### config.mk
export PLATFORM = ihp-sg13g2
export DESIGN_NAME = wt_cache_ctrl
export DESIGN_NICKNAME = d
export VERILOG_FILES = /design/src/rtl/wt_cache_ctrl.sv
export SDC_FILE = /design/constraint.sdc
export NUM_CORES = 1
export LEC_CHECK = 0
export BUFFER_PORTS_ARGS = -buffer_cell sg13g2_buf_2
export CORE_ASPECT_RATIO = 1.2
export CORE_MARGIN = 20
export CORE_UTILIZATION = 53
export CTS_CLUSTER_DIAMETER = 100
export CTS_CLUSTER_SIZE = 4
export DETAILED_ROUTE_END_ITERATION = 16
export GPL_TIMING_DRIVEN = 0
export MAX_ROUTING_LAYER = Metal4
export PLACE_DENSITY_LB_ADDON = 0.3
export SLEW_MARGIN = 25
export SYNTH_ARGS = -nofsm -noshare
export SYNTH_HDL_FRONTEND = slang
export SYNTH_SLANG_ARGS = --single-unit
### constraint.sdc
create_clock -name clk -period 2.5 [get_ports clk]
set_input_delay 0.5 -clock clk [delete_from_list [all_inputs] [get_ports clk]]
set_output_delay 0.5 -clock clk [all_outputs]
set_load 0.1 [all_outputs]
### src/rtl/wt_cache_ctrl.sv
// wt_cache_ctrl: direct-mapped, write-through, write-allocate cache controller
// between the CPU sequencer and a single-port synchronous RAM (one-cycle read).
//
// Ports:
//   clk, rst_n          system clock (rising edge), synchronous active-low reset
//   cpu_req/we/addr/wdata  request handshake, fields captured when accepted in IDLE
//   cpu_rdata/ready/hit    completion: one-cycle ready pulse with data and lookup result
//   cpu_busy            controller is not in IDLE
//   flush               invalidate every line (acted on in IDLE only)
//   mem_cs/we/oe/addr/wdata  RAM controls and write data; mem_rdata RAM read data
//   hit_count/miss_count     saturating lookup statistics
//
// state    | meaning
// IDLE     | waiting for cpu_req or flush
// LOOKUP   | tag compare on captured address; store writes line and starts RAM write
// MEM_RD   | RAM read command held while RAM samples the address
// MEM_WAIT | RAM data arrives; fill line and complete load
// MEM_WR   | RAM write done; complete store
module wt_cache_ctrl #(
    parameter int ADDR_WIDTH = 14,
    parameter int DATA_WIDTH = 16,
    parameter int INDEX_BITS = 4
) (
    input  logic                  clk,
    input  logic                  rst_n,
    input  logic                  cpu_req,
    input  logic                  cpu_we,
    input  logic [ADDR_WIDTH-1:0] cpu_addr,
    input  logic [DATA_WIDTH-1:0] cpu_wdata,
    output logic [DATA_WIDTH-1:0] cpu_rdata,
    output logic                  cpu_ready,
    output logic                  cpu_hit,
    output logic                  cpu_busy,
    input  logic                  flush,
    output logic                  mem_cs,
    output logic                  mem_we,
    output logic                  mem_oe,
    output logic [ADDR_WIDTH-1:0] mem_addr,
    output logic [DATA_WIDTH-1:0] mem_wdata,
    input  logic [DATA_WIDTH-1:0] mem_rdata,
    output logic [15:0]           hit_count,
    output logic [15:0]           miss_count
);

    localparam int TAG_W = ADDR_WIDTH - INDEX_BITS;
    localparam int LINES = 1 << INDEX_BITS;

    typedef enum logic [2:0] {IDLE, LOOKUP, MEM_RD, MEM_WAIT, MEM_WR} state_t;

    state_t                r_state, w_state_nx;
    logic                  r_we;
    logic [ADDR_WIDTH-1:0] r_addr;
    logic [DATA_WIDTH-1:0] r_wdata;
    logic [LINES-1:0]      r_valid;
    logic [TAG_W-1:0]      r_tag  [LINES];
    logic [DATA_WIDTH-1:0] r_data [LINES];

    logic [DATA_WIDTH-1:0] r_cpu_rdata, w_cpu_rdata_nx;
    logic                  r_cpu_ready, w_cpu_ready_nx;
    logic                  r_cpu_hit, w_cpu_hit_nx;
    logic                  r_cpu_busy;
    logic                  r_mem_cs, w_mem_cs_nx;
    logic                  r_mem_we, w_mem_we_nx;
    logic                  r_mem_oe, w_mem_oe_nx;
    logic [ADDR_WIDTH-1:0] r_mem_addr, w_mem_addr_nx;
    logic [DATA_WIDTH-1:0] r_mem_wdata, w_mem_wdata_nx;
    logic [15:0]           r_hit_count, w_hit_count_nx;
    logic [15:0]           r_miss_count, w_miss_count_nx;

    logic                  w_accept;
    logic                  w_flush;
    logic                  w_line_we;
    logic [DATA_WIDTH-1:0] w_line_data;

    logic [INDEX_BITS-1:0] w_index;
    logic [TAG_W-1:0]      w_tag;
    logic                  w_hit;

    assign w_index = r_addr[INDEX_BITS-1:0];
    assign w_tag   = r_addr[ADDR_WIDTH-1:INDEX_BITS];
    assign w_hit   = r_valid[w_index] && (r_tag[w_index] == w_tag);

    always_comb begin
        w_state_nx      = r_state;
        w_cpu_rdata_nx  = r_cpu_rdata;
        w_cpu_ready_nx  = 1'b0;
        w_cpu_hit_nx    = r_cpu_hit;
        w_mem_cs_nx     = r_mem_cs;
        w_mem_we_nx     = r_mem_we;
        w_mem_oe_nx     = r_mem_oe;
        w_mem_addr_nx   = r_mem_addr;
        w_mem_wdata_nx  = r_mem_wdata;
        w_hit_count_nx  = r_hit_count;
        w_miss_count_nx = r_miss_count;
        w_accept        = 1'b0;
        w_flush         = 1'b0;
        w_line_we       = 1'b0;
        w_line_data     = r_wdata;

        case (r_state)
            IDLE: begin
                if (flush) begin
                    w_flush = 1'b1;
                end else if (cpu_req) begin
                    w_accept   = 1'b1;
                    w_state_nx = LOOKUP;
                end
            end
            LOOKUP: begin
                w_cpu_hit_nx = w_hit;
                if (w_hit) begin
                    w_hit_count_nx = (r_hit_count == 16'hFFFF) ? r_hit_count : r_hit_count + 16'd1;
                end else begin
                    w_miss_count_nx = (r_miss_count == 16'hFFFF) ? r_miss_count : r_miss_count + 16'd1;
                end
                if (r_we) begin
                    // allocate on every store, hit or not
                    w_line_we      = 1'b1;
                    w_line_data    = r_wdata;
                    w_mem_cs_nx    = 1'b1;
                    w_mem_we_nx    = 1'b1;
                    w_mem_oe_nx    = 1'b0;
                    w_mem_addr_nx  = r_addr;
                    w_mem_wdata_nx = r_wdata;
                    w_state_nx     = MEM_WR;
                end else if (w_hit) begin
                    w_cpu_rdata_nx = r_data[w_index];
                    w_cpu_ready_nx = 1'b1;
                    w_state_nx     = IDLE;
                end else begin
                    w_mem_cs_nx   = 1'b1;
                    w_mem_we_nx   = 1'b0;
                    w_mem_oe_nx   = 1'b1;
                    w_mem_addr_nx = r_addr;
                    w_state_nx    = MEM_RD;
                end
            end
            MEM_RD: begin
                w_state_nx = MEM_WAIT;
            end
            MEM_WAIT: begin
                w_line_we      = 1'b1;
                w_line_data    = mem_rdata;
                w_cpu_rdata_nx = mem_rdata;
                w_cpu_ready_nx = 1'b1;
                w_cpu_hit_nx   = 1'b0;
                w_mem_cs_nx    = 1'b0;
                w_mem_oe_nx    = 1'b0;
                w_state_nx     = IDLE;
            end
            MEM_WR: begin
                w_mem_cs_nx    = 1'b0;
                w_mem_we_nx    = 1'b0;
                w_cpu_ready_nx = 1'b1;
                w_state_nx     = IDLE;
            end
            default: begin
                w_state_nx = IDLE;
            end
        endcase
    end

    always_ff @(posedge clk) begin
        if (!rst_n) begin
            r_state      <= IDLE;
            r_we         <= 1'b0;
            r_addr       <= '0;
            r_wdata      <= '0;
            r_valid      <= '0;
            r_cpu_rdata  <= '0;
            r_cpu_ready  <= 1'b0;
            r_cpu_hit    <= 1'b0;
            r_cpu_busy   <= 1'b0;
            r_mem_cs     <= 1'b0;
            r_mem_we     <= 1'b0;
            r_mem_oe     <= 1'b0;
            r_mem_addr   <= '0;
            r_mem_wdata  <= '0;
            r_hit_count  <= '0;
            r_miss_count <= '0;
        end else begin
            r_state      <= w_state_nx;
            r_cpu_rdata  <= w_cpu_rdata_nx;
            r_cpu_ready  <= w_cpu_ready_nx;
            r_cpu_hit    <= w_cpu_hit_nx;
            r_cpu_busy   <= (w_state_nx != IDLE);
            r_mem_cs     <= w_mem_cs_nx;
            r_mem_we     <= w_mem_we_nx;
            r_mem_oe     <= w_mem_oe_nx;
            r_mem_addr   <= w_mem_addr_nx;
            r_mem_wdata  <= w_mem_wdata_nx;
            r_hit_count  <= w_hit_count_nx;
            r_miss_count <= w_miss_count_nx;
            if (w_accept) begin
                r_we    <= cpu_we;
                r_addr  <= cpu_addr;
                r_wdata <= cpu_wdata;
            end
            if (w_flush) begin
                r_valid <= '0;
            end else if (w_line_we) begin
                r_valid[w_index] <= 1'b1;
            end
        end
    end

    // Tag/data contents survive reset; only the valid bits are cleared.
    always_ff @(posedge clk) begin
        if (rst_n && w_line_we) begin
            r_tag[w_index]  <= w_tag;
            r_data[w_index] <= w_line_data;
        end
    end

    assign cpu_rdata  = r_cpu_rdata;
    assign cpu_ready  = r_cpu_ready;
    assign cpu_hit    = r_cpu_hit;
    assign cpu_busy   = r_cpu_busy;
    assign mem_cs     = r_mem_cs;
    assign mem_we     = r_mem_we;
    assign mem_oe     = r_mem_oe;
    assign mem_addr   = r_mem_addr;
    assign mem_wdata  = r_mem_wdata;
    assign hit_count  = r_hit_count;
    assign miss_count = r_miss_count;

endmodule

## After elaboration in Yosys (flattened, before gate mapping)

Memory sizes are Yosys's and may differ from the RTL's. A register that Yosys moved wholly into a read port is not among the register bits.
Cells that the tools add are included.

| storage, ports and cells | value |
|---|---|
| register bits | 134 |
| bits in writable memories | 416 |
| output and inout port bits | 84 |
| word-level logic and storage cells | 96 |
| memories kept | 2 |

| operators by class | value |
|---|---|
| add/sub/neg operators | 2 |
| order comparisons | 2 |
| equal/unequal tests | 11 |
| muxes and demuxes | 40 |
| bitwise gates (word level) | 5 |
| reduce and logical (&&, ||, !) cells | 18 |

Memories:

| name | depth | width | rd ports | clocked after memory_dff | write ports | line | RTL |
|---|---|---|---|---|---|---|---|
| r_data | 16 | 16 | 1 | 1 | 1 | 56 | `logic [DATA_WIDTH-1:0] r_data [LINES];` |
| r_tag | 16 | 10 | 1 | 1 | 1 | 55 | `logic [TAG_W-1:0] r_tag [LINES];` |

Operators by type and width:

| operator | number |
|---|---|
| $mux W16 | 3 |
| $add A16 B1 Y16 const B | 2 |
| $eq A16 B16 Y1 const B | 2 |
| $pmux W16 S2 | 1 |
| $mux W14 | 2 |
| $mux W1 | 17 |
| $mux W4 | 4 |
| $or A16 B16 Y16 | 1 |
| $pmux W1 S2 | 6 |
| $eq A10 B10 Y1 | 1 |
| $reduce_and A2 Y1 | 5 |
| $mux W3 | 3 |
| $pmux W3 S3 | 1 |
| $reduce_and A3 Y1 | 3 |
| $eq A3 B2 Y1 const B | 2 |
| $ne A2 B2 Y1 const B | 3 |
| $reduce_bool A2 Y1 | 3 |
| $lt A4 B5 Y1 const B | 1 |
| $bmux W1 S4 | 1 |
| $demux W1 S4 | 1 |
| $ge A4 B1 Y1 const B | 1 |
| $not A1 Y1 | 4 |
| $reduce_or A2 Y1 | 2 |
| $eq A3 B1 Y1 const B | 1 |
| 6 further kinds | 8 |

## Logic depth before layout (Yosys ltp)

| depth | value |
|---|---|
| depth after elaboration | 7 |
| gate-level depth with buffers | 15 |

## Worst setup path after synthesis

OpenSTA, ideal clock, no wires.

| timing | value |
|---|---|
| path kind | flip-flop to flip-flop |
| start point | reg r_hit_count[1], in the netlist hit_count[1] |
| end point | reg r_hit_count[13], in the netlist hit_count[13] |
| arrival time | 1.941 ns |
| required time | 2.382 ns |
| setup slack | 0.441 ns |
| stages on the path, launching flop included | 14 |
| buffers on the path | 5 |
| period minus slack after synthesis | 2.059 ns |
| cell sequence | dfrbpq_1 buf_4 and4_1 buf_2 and4_1 buf_2 nand2_2 nor4_2 and4_1 buf_8 nand2b_1 buf_8 nor4_2 mux2_1 |

| on the way | value |
|---|---|
| word-level cells in the longest chain between the ends | 3 |
| elaborated cells on any way between the ends | 4 |
| classes of those cells | add/sub: 1; eq/ne: 1; bitwise: 1; reduce/logical: 1 |

RTL lines:

| what | line | RTL |
|---|---|---|
| start: declaration | 67 | `logic [15:0] r_hit_count, w_hit_count_nx;` |
| start signal: assignment | 192 | `r_hit_count <= w_hit_count_nx;` |
| parallel branches: the longest is 3 deep, another holds $add A16 B1 Y16 | -- |  |

Several ways; the timed one is not identified.
A chain may end at the register's enable or synchronous reset.

==> flow_summary_export.csv <==
group,metric,value,unit
routing,route.metal4.wl,13.7,mm
routing,wl_per_cell,38.0,µm
sta,period_needed,2.42,ns
logic_synthesis,ys_types,37,
setup_path,crit_arrival,2.66,ns
logic_synthesis,yosysSeqAreaShare,55.2,%
logic_synthesis,avgSynthCellArea,21.7,µm²
global_route,grtUsageTotal,19.1,%
power_and_ir_drop,p_int,24.7,mW
cts,cts-htree-levels,5,
global_route,grt_antenna_before_repair,0,
placed_design,port_buffers,133,
status,run_status,"finished with violations",
global_route,gr-total-overflow,0,
sta,relSlewSlack,80.6,%
setup_path,crit_path_start_kind,"register",
job,cap_violations,0,
power_and_ir_drop,power_frac_comb,5.6,%
logic_synthesis,synth_top_area_share,55.2,%
sta,holdWs,0.284,ns
setup_path,worstPathRequired,2.74,ns
finish,nFillCells,3520,
power_and_ir_drop,pwr-share-clk,52.3,%
cts,path_clk_slew,0.02,ns
power_and_ir_drop,seq_power_share,42.2,%
routing,routed_via_density,6.57,
sta,setup_violations,0,
logic_synthesis,syn_inst,2266,
placed_design,post-dp-hpwl,95.2,mm
floorplan,placementRows,87,
logic_synthesis,syn_area,49100,µm²
cts,cts_tree,"done",
finish,fin_nets,3387,
cts,root_buffer,"buf_16",
sta,skew,0.0148,ns
routing,drtAntennaViolNets,0,
finish,diodes,0,
logic_synthesis,synth_ff_type,"dfrbpq_1",
power_and_ir_drop,power.density,456,nW/µm²
floorplan,dieArea,119000,µm²
status,violations,"max-fanout violations",
setup_path,critical_path_class,"register to register",
floorplan,start_util,53.9,%
cts,ctsHoldBuffers,0,
logic_synthesis,ys_top_cells_by_count,"dfrbpq_1 (554), mux2_1 (285), nor2_1 (263)",
logic_synthesis,yosys.area.top_type,"dfrbpq_1",
global_route,grt_max_degree,17,
routing,wl_metal3,48.0,mm
finish,final_util,71.3,%
sta,period_share,96.8,%
finish,regArea,27100,µm²
setup_path,end_kind,"register",
floorplan,pin_count,135,
setup_path,crit_fanout,8,
logic_synthesis,yosys_register_bits,554,
sta,tightestPinTransition,0.487,ns
global_route,grt_pass1_vias,21800,
routing,wl_metal2,65.4,mm
finish,drive_gt1_share,16.3,%
sta,drv_fanout,1,
floorplan,tap_cells,0,
sta,hold_viol,0,
finish,area_growth,32.3,%
sta,drv_slew,0,
power_and_ir_drop,power_leakage,2260,nW
routing,drt_iter0_markers,1698,
routing,wirelength,127,mm
finish,multi_input_comb_area,18600,µm²
cts,clock_latency,0.39,ns
global_route,grt_first_pass_wirelength,184,mm
power_and_ir_drop,power,29.7,mW
routing,dr.pass1.iters,5,
sta,fmax,0.413,GHz
floorplan,die_y,374,µm
routing,vias,22000,
cts,clockBufferDepth,4,
placed_design,place.gp.congestion,0.706,
power_and_ir_drop,vdd_drop_max,0.00944,V
power_and_ir_drop,power.share.switching,16.9,%
cts,clock_sink_count,554,
cts,numCtsBuffers,188,
floorplan,core_region_area,91200,µm²
logic_synthesis,yosysWarnings,1,
floorplan,die_w,318,µm
power_and_ir_drop,p_switching,5.00,mW
routing,post-route-drc-count,0,
logic_synthesis,post-synth-top-count-cell,"dfrbpq_1",
logic_synthesis,synth_area_leaders,"dfrbpq_1 (55%), mux2_1 (11%), mux4_1 (9.0%)",
worst_hold_path,hp-class,"register to register",
[registers in the layout, summed over array words and instances, names as in the netlist, named ones only]
| register | cells |
|---|---|
| miss_count | 16 |
| cpu_ready | 1 |
| mem_oe | 1 |
| mem_we | 1 |
| r_state | 3 |
| cpu_rdata | 16 |
| cpu_busy | 1 |
| mem_cs | 1 |
| cpu_hit | 1 |
| r_valid | 16 |
| hit_count | 16 |
| mem_addr | 14 |
| r_data | 256 |
| mem_wdata | 16 |
| r_addr | 14 |
| r_we | 1 |
| r_tag | 160 |
| r_wdata | 16 |
[power groups by stage]
stage	sequential, mW	clock (mW)	combinational [mW]
final	12.5	15.5	1.65
after global routing	12.5	15.9	1.75
after CTS	12.5	15.5	1.60
after detailed placement	12.6	0	1.57
after global placement	12.6	0	1.46
after floorplan	12.7	0	1.02
[worst max-delay path: stages, from the launching register on]
cell and delay [ns]:
dfrbpq_1 0.18, buf_8 0.08, buf_8 0.07, buf_4 0.15, buf_16 0.10, buf_4 0.11
buf_2 0.22, buf_1 0.23, buf_1 0.43, mux4_1 0.41, mux2_1 0.15, nand3b_1 0.05
nand4_1 0.10
[metal layers]
layer	track usage, %	up-vias	part of all wire (%)
Metal5	-	-	0
Metal3	18.3	1284	38
Metal1	-	10200	-
Metal2	35.9	10500	51
Metal4	3.18	0	11
[area by class of cell]
| cell class | instances | share of cell area (%) |
|---|---|---|
| buffer | 270 | 5.00 |
| clock buffer | 199 | 13.9 |
| clock inverter | 1 | 0.0112 |
| inverter | 16 | 0.151 |
| multi-input combinational | 1425 | 28.7 |
| sequential | 554 | 41.7 |
| tie | 554 | 6.18 |
| timing repair buffer | 327 | 4.36 |
[per-stage QoR]
stage	TNS, ns	setup slack (ns)	instances	cell area (µm²)
6_report	0	0.0812	3346	65000
5_1_grt	-0.0102	-0.00691	3346	65000
4_1_cts	0	0.00281	3344	64900
3_5_place_dp	-35.05	-0.762	3142	55700
3_3_place_gp	0	0.353	2952	54400
2_1_floorplan	0	0.441	2819	53200
[placed cells by master (no fill, tap or decap), types with 91 or more instances in the layout]
cell type	synthesis	layout
tiehi	1	554
dfrbpq_1	554	553
mux2_1	285	284
buf_1	118	272
nor2_1	263	263
a21oi_1	256	256
buf_16	7	206
buf_2	50	204
nand2_1	116	116
mux4_1	116	116
o21ai_1	91	91
[cell families (layout without fill, tap and decap cells)]
logic type	count (synthesis)	in the layout	synth area share, %
AND/OR/NAND/NOR	662	662	11.6
other	1	554	0.0148
multiplexers	401	401	19.5
XOR/XNOR	5	5	0.148
buffers and inverters	286	813	6.82
flip-flops	554	554	55.2
AO/OA/AOI/OAI	357	357	6.66
[worst paths after layout]
| kind | start | end | slack (ns) | cells after the start |
|---|---|---|---|---|
| setup reg to reg | register | cpu_rdata[10] | 0.08 | 12 |
| hold / removal | r_data[15][6] | r_data[15][6] | 0.28 | 2 |
| setup / recovery | register | cpu_rdata[10] | 0.08 | 12 |
| hold reg to reg | r_data[15][6] | r_data[15][6] | 0.28 | 2 |
[what timing repair did]
item	in CTS	in global routing
setup buffers	2	2
pin swaps	2	3
gates resized for setup	42	23
endpoints found under the hold margin	0	0
endpoints found under the setup margin	75	63
(Power assumes the default switching activity.)
